File: src/rtl/seg7_scan_ctrl.sv
// seg7_scan_ctrl: time-multiplexed scan controller for a bank of common-anode
// 7-segment digits that share one segmentos_7 decoder.
//
// Each digit slot is DEAD_CYCLES blanked cycles followed by PRESCALE lit cycles.
// Displayed codes are double-buffered: a load parks data_in in a shadow register,
// and it is copied to the active register at frame wrap, or at once while idle.
//
// Optional feature (compile-time macro SEG7_LEADING_ZERO_BLANK_EN):
//   when defined, digit i (i > 0) stays dark in its ON slot if every active code
//   from digit i up to the top digit is 8'h00.
//
// Ports:
//   clk            system clock
//   rst_n          asynchronous active-low reset
//   enable         scan enable; low forces idle
//   data_in        packed digit codes, digit 0 in bits [7:0]
//   load_valid     update request for data_in
//   load_ready     shadow buffer free
//   digit_code_out code of the current digit, to the decoder input
//   anode_n        active-low digit enables
//   digit_idx      index of the current digit slot
//   frame_tick     one-cycle pulse on the last lit cycle of the top digit
module seg7_scan_ctrl #(
    parameter int unsigned NUM_DIGITS  = 4,
    parameter int unsigned PRESCALE    = 50000,
    parameter int unsigned DEAD_CYCLES = 16,
    parameter int unsigned IDX_W       = 2
) (
    input  logic                    clk,
    input  logic                    rst_n,
    input  logic                    enable,
    input  logic [8*NUM_DIGITS-1:0] data_in,
    input  logic                    load_valid,
    output logic                    load_ready,
    output logic [7:0]              digit_code_out,
    output logic [NUM_DIGITS-1:0]   anode_n,
    output logic [IDX_W-1:0]        digit_idx,
    output logic                    frame_tick
);

    localparam logic [1:0] ST_IDLE = 2'd0;
    localparam logic [1:0] ST_DEAD = 2'd1;
    localparam logic [1:0] ST_ON   = 2'd2;

    // With no dead time the slot sequence goes straight from ON to ON.
    localparam logic [1:0] ST_SLOT_START = (DEAD_CYCLES == 0) ? ST_ON : ST_DEAD;

    localparam int unsigned CNT_MAX   = (PRESCALE > DEAD_CYCLES) ? PRESCALE : DEAD_CYCLES;
    localparam int unsigned CNT_W     = (CNT_MAX > 1) ? $clog2(CNT_MAX) : 1;
    localparam int unsigned ON_LAST   = PRESCALE - 1;
    localparam int unsigned DEAD_LAST = (DEAD_CYCLES > 0) ? DEAD_CYCLES - 1 : 0;

    logic [1:0]              state_q, state_d;
    logic [IDX_W-1:0]        idx_q, idx_d;
    logic [CNT_W-1:0]        cnt_q, cnt_d;
    logic [8*NUM_DIGITS-1:0] active_q, shadow_q;
    logic                    pending_q;
    logic                    wrap;
    logic                    accept;
    logic                    commit;
    logic                    blank;

    // Slot sequencing.
    always_comb begin
        state_d = state_q;
        idx_d   = idx_q;
        cnt_d   = cnt_q;
        wrap    = 1'b0;
        if (!enable) begin
            state_d = ST_IDLE;
            idx_d   = '0;
            cnt_d   = '0;
        end else begin
            case (state_q)
                ST_IDLE: begin
                    state_d = ST_SLOT_START;
                    idx_d   = '0;
                    cnt_d   = '0;
                end
                ST_DEAD: begin
                    if (cnt_q == CNT_W'(DEAD_LAST)) begin
                        state_d = ST_ON;
                        cnt_d   = '0;
                    end else begin
                        cnt_d = cnt_q + CNT_W'(1);
                    end
                end
                ST_ON: begin
                    if (cnt_q == CNT_W'(ON_LAST)) begin
                        state_d = ST_SLOT_START;
                        cnt_d   = '0;
                        if (idx_q == IDX_W'(NUM_DIGITS - 1)) begin
                            idx_d = '0;
                            wrap  = 1'b1;
                        end else begin
                            idx_d = idx_q + IDX_W'(1);
                        end
                    end else begin
                        cnt_d = cnt_q + CNT_W'(1);
                    end
                end
                default: begin
                    state_d = ST_IDLE;
                    idx_d   = '0;
                    cnt_d   = '0;
                end
            endcase
        end
    end

    always_ff @(posedge clk or negedge rst_n) begin
        if (!rst_n) begin
            state_q <= ST_IDLE;
            idx_q   <= '0;
            cnt_q   <= '0;
        end else begin
            state_q <= state_d;
            idx_q   <= idx_d;
            cnt_q   <= cnt_d;
        end
    end

    // Double buffer. Accept needs pending=0 and commit needs pending=1, so they
    // never coincide.
    assign load_ready = !pending_q;
    assign accept     = load_valid && load_ready;
    assign commit     = pending_q && (wrap || (state_q == ST_IDLE));

    always_ff @(posedge clk or negedge rst_n) begin
        if (!rst_n) begin
            active_q  <= '0;
            shadow_q  <= '0;
            pending_q <= 1'b0;
        end else if (accept) begin
            shadow_q  <= data_in;
            pending_q <= 1'b1;
        end else if (commit) begin
            active_q  <= shadow_q;
            pending_q <= 1'b0;
        end
    end

`ifdef SEG7_LEADING_ZERO_BLANK_EN
    // zero_tail[i] is set when digits i..NUM_DIGITS-1 all hold 8'h00.
    logic [NUM_DIGITS-1:0] zero_tail;

    always_comb begin
        zero_tail = '1;
        for (int i = 0; i < NUM_DIGITS; i++) begin
            for (int j = i; j < NUM_DIGITS; j++) begin
                if (active_q[j*8 +: 8] != 8'h00) begin
                    zero_tail[i] = 1'b0;
                end
            end
        end
    end

    always_comb begin
        blank = 1'b0;
        for (int i = 1; i < NUM_DIGITS; i++) begin
            if (idx_q == IDX_W'(i)) begin
                blank = zero_tail[i];
            end
        end
    end
`else
    assign blank = 1'b0;
`endif

    // Outputs.
    always_comb begin
        digit_code_out = 8'h00;
        anode_n        = '1;
        if (state_q != ST_IDLE) begin
            for (int i = 0; i < NUM_DIGITS; i++) begin
                if (idx_q == IDX_W'(i)) begin
                    digit_code_out = active_q[i*8 +: 8];
                end
            end
        end
        if (state_q == ST_ON && !blank) begin
            for (int i = 0; i < NUM_DIGITS; i++) begin
                anode_n[i] = (idx_q != IDX_W'(i));
            end
        end
    end

    assign digit_idx  = idx_q;
    assign frame_tick = wrap;

endmodule

File: config.mk
export PLATFORM = ihp-sg13g2
export DESIGN_NAME = seg7_scan_ctrl
export DESIGN_NICKNAME = d
export VERILOG_FILES = /design/src/rtl/seg7_scan_ctrl.sv
export SDC_FILE = /design/constraint.sdc
export NUM_CORES = 1
export LEC_CHECK = 0
export BUFFER_PORTS_ARGS = -buffer_cell sg13g2_buf_2
export CAP_MARGIN = 10
export CORE_ASPECT_RATIO = 0.75
export CORE_UTILIZATION = 64
export CTS_CLUSTER_SIZE = 4
export DETAILED_ROUTE_END_ITERATION = 12
export PLACE_DENSITY = 0.89
export SETUP_SLACK_MARGIN = 0.05
export SLEW_MARGIN = 5
export SYNTH_ARGS = -nofsm -noshare
export SYNTH_HDL_FRONTEND = slang
export SYNTH_SLANG_ARGS = --single-unit
export TNS_END_PERCENT = 5
File: constraint.sdc
create_clock -name clk -period 1.9 [get_ports clk]
set_clock_uncertainty 0.1 [all_clocks]
set_input_delay 0.38 -clock clk [delete_from_list [all_inputs] [get_ports clk]]
set_output_delay 0.38 -clock clk [all_outputs]
set_load 0.02 [all_outputs]
==> run_results.csv, run 1 <==
group,metric,value,unit
logic_synthesis,ys_types,29,
sta,slew_violations,0,
worst_setup_path,required,1.42,ns
worst_setup_path,critical_path.startpoint,"cnt_q[4]",
sta,slew_headroom,84.4,%
worst_setup_path,crit_chain,"nor4_2 > nand4_1 > nor3_1 > buf_2",
logic_synthesis,syn-cell-area,9030,sq um
routing,drcViolationCount,0,
grt,overflow,0,
floorplan,die_area,23700,sq um
worst_setup_path,cp-end-kind,"output port",
power,p_leak,0.282,uW
power,vdd_drop_max,6.69,mV
placed_design,placedCellCount,604,
worst_setup_path,max_stage_delay,0.26,ns
logic_synthesis,synth_xor_area_share,2.25,%
logic_synthesis,synth_warnings,1,
cts,cts_tree,"built",
cts,h-tree-depth,4,
sta,fin_setup_tns,0,ns
logic_synthesis,synth_compound_area_share,8.14,%
sta,finalHoldWorstSlack,0.129,ns
grt,grt_pass1_wl,30300,microns
sta,rsz0062_at_grt,"yes",
placed_design,routabilityCongestion,0.493,
cells_and_area,area_growth,10.2,%
worst_setup_path,crit_buf_inv,1,
cts,clkTransAtPathRegs,0.04,ns
grt,grt_max_degree,17,
logic_synthesis,yosysSeqAreaShare,46.1,%
grt,busiest_layer,"Metal2",
power,pwr_density_cell,471,nW/um^2
sta,period_share,94.5,%
cts,clockBufferDepth,2,
logic_synthesis,syn-num-nets,568,
cts,cts_inserted_buffers,17,
cells_and_area,stdcell_count,632,
run_status,run_status,"finished, violations left",
worst_setup_path,crit_type,"register to output port",
routing,ant_nets,0,
cells_and_area,final_common_cell,"dfrbpq_1",
logic_synthesis,synth_top_area_cell,"dfrbpq_1",
worst_setup_path,crit_path_max_fanout,7,
logic_synthesis,synthSimpleGateAreaFrac,26.3,%
routing,drt_iter0_drc,356,
floorplan,chipWidth,172,microns
logic_synthesis,ys_ff_latch,85,
cts,insertion_delay,0.34,ns
floorplan,core,13400,sq um
sta,worstMarginPinSlew,0.390,ns
worst_setup_path,arrival,1.31,ns
logic_synthesis,postSynthCellCount,532,
placed_design,dp_hpwl,14000,microns
floorplan,row_count,26,
hold_path,hp-start,"data_in[10]",
grt,antenna_found_initial,0,
logic_synthesis,synth_comb_area_leader,"simple AND/OR/NAND/NOR gates",
sta,setup-violations-final,0,
sta,finalCriticalPeriod,1.79,ns
routing,via_per_inst,7.31,
floorplan,num_tap_cells,0,
sta,hold_viol,0,
routing,vias,4620,
cells_and_area,fin_nets,659,
grt,metal3_usage,16.2,%
cells_and_area,multi_input_area,4220,sq um
routing,wire_per_inst,29.8,microns
grt,first_global_vias,4540,
logic_synthesis,synth_top_area_share,46.1,%
run_status,violations,"max-fanout violations",
worst_setup_path,worst_path_max_delay_cell,"nor4_2",
hold_path,hold_class,"primary input to register",
cells_and_area,final-seq-area,4170,sq um
worst_setup_path,r2r_slack,0.30,ns
worst_setup_path,cp_top_family,"simple AND/OR/NAND/NOR gates",
floorplan,start_util,67.2,%
worst_setup_path,reg2reg_to,"active_q[20]",
hold_path,hold_depth,2,
grt,use_metal2,27.7,%
cells_and_area,fillers,584,
hold_path,hold_path_end,"shadow_q[10]",
floorplan,io_pins,52,
worst_setup_path,cp-start-kind,"register",
logic_synthesis,synth_top_flop_cell,"dfrbpq_1",
cells_and_area,drive_gt1_share,13.1,%
cts,clock-sinks,85,
worst_setup_path,reg2regPathDepth,6,
routing,totalWireLength,18800,microns
logic_synthesis,synthMuxAreaShare,10.0,%
sta,fmax,0.557,GHz
grt,grt_usage,10.9,%
logic_synthesis,avgSynthCellArea,17.0,sq um
grt,grt.metal4_usage,0.891,%
cells_and_area,layout_common_cells,"84 x dfrbpq_1, 77 x nand4_1, 68 x buf_1",
routing,dr.pass1.iters,5,
job,maxCapViolCount,0,
placed_design,io_buffer_count,51,
worst_setup_path,r2r-start,"cnt_q[4]",
sta,drv_fanout,1,
cts,cts_root_buf,"buf_4",
floorplan,die_h,138,microns
cells_and_area,n_antenna_cell,0,
logic_synthesis,synthTopCellsByArea,"dfrbpq_1 46%, nand4_1 9.3%, mux2_1 6.6%, nor2b_1 4.4%, a22oi_1 3.8%",
cts,postCtsSetupBuffers,0,
-- layer usage --
| metal | routed length [microns] | part of all wire, % | up-vias |
|---|---|---|---|
| Metal1 | - | - | 2200 |
| Metal2 | 9210 | 49 | 2149 |
| Metal3 | 8080 | 43 | 262 |
| Metal4 | 1510 | 8.0 | 9 |
| Metal5 | 28 | 0.15 | - |
-- layout make-up --
type,count,share of cell area [%]
Multi-Input combinational cell,381,42.4
Sequential cell,85,41.8
Timing Repair Buffer,130,10.8
Clock buffer,17,3.94
Clock inverter,11,0.601
Inverter,8,0.437
-- flip-flops by register name, summed over array words and instances (netlist names) --
signal     cells
active_q      32
shadow_q      32
cnt_q         16
digit_idx      2
state_q        2
pending_q      1
-- worst register-to-register path, stage by stage, from the launching register on --
cell      delay, ns
dfrbpq_1       0.24
nor4_2         0.26
and2_1         0.24
buf_2          0.18
buf_1          0.20
nand4_1        0.16
nand4_1        0.09
-- synthesized netlist by cell type (2+ instances only) --
| cell type | count |
|---|---|
| mux2_1 | 33 |
| a22oi_1 | 32 |
| a21o_1 | 2 |
| dfrbpq_1 | 85 |
| nor4_1 | 5 |
| mux4_1 | 8 |
| buf_2 | 20 |
| xor2_1 | 4 |
| nor2b_1 | 44 |
| nor3_1 | 8 |
| nor2_1 | 21 |
| nand2b_1 | 3 |
| nand3_1 | 12 |
| inv_1 | 8 |
| and3_1 | 2 |
| o21ai_1 | 38 |
| buf_4 | 14 |
| a21oi_1 | 2 |
| and2_1 | 36 |
| xnor2_1 | 10 |
| nand4_1 | 77 |
| buf_8 | 3 |
| buf_1 | 21 |
| and4_1 | 3 |
| nand2_1 | 37 |
-- power by group --
group	internal, uW	total [uW]	switching, uW
clock	653	1140	483
combinational	371	731	360
sequential	2690	2820	125
total	3720	4680	969
-- what timing repair did --
item | in CTS | in global routing
pin swaps | 0 | 1
resized for setup | 1 | 2
hold endpoints to repair | 0 | 0
endpoints found under the setup margin | 5 | 7
hold buffers | 0 | 0
-- how the worst max path moves through the flow --
stage / end / cells after the start
after global placement: active_q[0] / 7
after detailed placement: active_q[26] / 6
after floorplan: digit_code_out[1] / 4
final: frame_tick / 4
after global routing: frame_tick / 4
after CTS: frame_tick / 4
-- logic make-up (layout without fill, tap and decap cells) --
kind of cell              count (synthesis)  in the layout
xor gates and xnor gates                 14             14
DFF                                      85             85
AOI/OAI and AO/OA                        74             74
and+or+nand+nor                         252            252
buffers and inverters                    66            166
muxes                                    41             41
-- through the flow --
stage / total power [uW] / util, % / area (sq um) / setup slack [ns]
after floorplan: 3310 / - / 9030 / 0.441
after global placement: 3490 / 70.6 / 9500 / 0.411
after detailed placement: 3550 / 70.6 / 9500 / 0.295
after CTS: 4680 / 74.0 / 9950 / 0.0595
after global routing: 4860 / 74.0 / 9960 / 0.0223
final: 4680 / 74.0 / 9960 / 0.105
No activity file was read; power rests on OpenSTA's default activity.
==> inputs of run 2 (changes only) <==
==> constraint.sdc (replaced) <==
create_clock -name clk -period 1.9 [get_ports clk]
set_clock_uncertainty 0.1 [all_clocks]
set_input_delay 0.38 -clock clk [delete_from_list [all_inputs] [get_ports clk]]
set_output_delay 0.38 -clock clk [all_outputs]
set_load 0.1 [all_outputs]
==> run 2 against run 1 <==
Compared with the run above:
- routed wire length about the same
- flip-flop and latch count unchanged
- critical endpoint unchanged
- combinational power up 9.6%
- largest power group unchanged
- non-clock buffer count up 10
- register-to-register slack worse by 0.08 ns
- design area up 1.5%
- core utilization up 1.1 points
- the flow still finishes with violations (max-fanout violations)
- via count up 1.8%
- fmax down 0.46%
- hold slack worse by 0.0013 ns
- critical path depth up 1
- final cell count up 2.2%
==> run_results.csv, run 2 (synthesis gave the netlist of run 1 again) <==
group,metric,value,unit
power,vdd_drop_max,6.22,mV
routing,drcViolationCount,0,
cts,holdBufCountCts,0,
cells_and_area,stdcell_count,646,
job,maxCapViolCount,0,
sta,worstMarginPinSlew,0.433,ns
worst_setup_path,cp_top_family,"simple AND/OR/NAND/NOR gates",
routing,via_per_inst,7.28,
cells_and_area,final-seq-area,4170,sq um
grt,overflow,0,
sta,slew_violations,0,
worst_setup_path,cp-end-kind,"output port",
grt,antenna_found_initial,0,
cells_and_area,final_common_cell,"dfrbpq_1",
cts,clockBufferDepth,2,
run_status,violations,"max-fanout violations",
sta,period_share,94.9,%
worst_setup_path,crit_path_max_fanout,4,
worst_setup_path,crit_type,"register to output port",
sta,drv_fanout,1,
grt,grt_max_degree,17,
sta,finalCriticalPeriod,1.80,ns
cells_and_area,top_regs,"active_q x32, shadow_q x32, cnt_q x16",
routing,drt_iter0_drc,428,
worst_setup_path,crit_buf_inv,2,
cells_and_area,fin_nets,669,
cells_and_area,final_util,75.2,%
routing,totalWireLength,18800,microns
routing,wl_metal2,9160,microns
grt,first_global_vias,4525,
floorplan,die_h,138,microns
power,p_leak,0.288,uW
cts,cts_root_buf,"buf_4",
cts,clock-sinks,85,
worst_setup_path,crit_chain,"nor4_2 > nand4_1 > buf_2 > nor3_2 > buf_8",
floorplan,chipWidth,172,microns
cells_and_area,fillers,519,
sta,rsz0062_at_grt,"yes",
floorplan,start_util,67.2,%
sta,setup-violations-final,0,
floorplan,row_count,26,
cts,h-tree-depth,4,
routing,wire_per_inst,29.1,microns
grt,grt_usage,10.7,%
placed_design,dp_hpwl,13900,microns
sta,hold_viol,0,
floorplan,io_pins,52,
worst_setup_path,r2r_slack,0.22,ns
cts,clkTransAtPathRegs,0.04,ns
worst_setup_path,arrival,1.32,ns
worst_setup_path,max_stage_delay,0.22,ns
power,pwr_density_cell,474,nW/um^2
grt,grt_pass1_wl,29700,microns
routing,metal3_wirelength,8250,microns
sta,fmax,0.555,GHz
sta,fin_setup_tns,0,ns
routing,ant_nets,0,
routing,dr.pass1.iters,4,
sta,finalHoldWorstSlack,0.128,ns
cells_and_area,n_antenna_cell,0,
cells_and_area,layout_common_cells,"82 x dfrbpq_1, 81 x buf_1, 77 x nand4_1",
placed_design,placedCellCount,606,
routing,wl_metal4,1330,microns
cells_and_area,multi_input_area,4250,sq um
cts,cts_inserted_buffers,17,
cts,insertion_delay,0.34,ns
cts,cts_tree,"built",
cells_and_area,area_growth,11.9,%
placed_design,routabilityCongestion,0.501,
floorplan,die_area,23700,sq um
floorplan,num_tap_cells,0,
placed_design,io_buffer_count,51,
worst_setup_path,cp-start-kind,"register",
floorplan,core,13400,sq um
sta,slew_headroom,82.7,%
routing,vias,4702,
run_status,run_status,"finished, violations left",
worst_setup_path,worst_path_max_delay_cell,"dfrbpq_1",
hold_path,hold_class,"primary input to register",
worst_setup_path,required,1.42,ns
cells_and_area,drive_gt1_share,14.6,%
## run 2: timing repair
action                     4_1_cts  5_1_grt
gates resized for setup          3        5
setup endpoints to repair        2        9
hold endpoints to repair         0        0
pin swaps                        1        2
setup buffers                    1        7
## run 2: stage by stage
| stage | setup WS (ns) | total power (uW) | cell area (sq um) |
|---|---|---|---|
| 3_5_place_dp | 0.234 | 3620 | 9530 |
| 3_3_place_gp | 0.332 | 3580 | 9530 |
| 4_1_cts | 0.0462 | 4780 | 10000 |
| 2_1_floorplan | -0.113 | 3390 | 9070 |
| 5_1_grt | 0.0250 | 4960 | 10100 |
| 6_report | 0.0968 | 4790 | 10100 |
## run 2: worst paths after layout
kind | cells past startpoint | to | from
min in group asynchronous | 1 | shadow_q[4] | rst_n
max in group asynchronous | 3 | shadow_q[24] | rst_n
max | 5 | frame_tick | cnt_q[13]
min | 2 | shadow_q[9] | data_in[9]
max reg2reg | 8 | active_q[13] | state_q[1]
min reg2reg | 1 | cnt_q[0] | cnt_q[0]
## run 2: power breakdown
group          internal (uW)  total [uW]  switching [uW]
sequential              2690        2820             126
combinational            374         801             427
clock                    676        1170             495
## run 2: metal layers
metal / GRT usage (%) / part of all wire (%) / vias to the layer above
Metal2: 26.9 / 49 / 2182
Metal1: - / - / 2209
Metal4: 0.483 / 7.1 / 7
Metal5: 0 / 0.40 / -
Metal3: 16.6 / 44 / 304
## run 2: layout make-up
class,count,share of cell area (%)
timing repair buffer,140,11.5
sequential,85,41.3
inverter,8,0.431
clock buffer,21,4.17
clock inverter,11,0.592
multi-input combinational,381,42.1
## run 2: worst register-to-register path: cells and delay by family (launching register included)
family        cells  stage delay [ns]
simple gates      4             0.54
flops             1             0.27
buf+inv           4             0.63
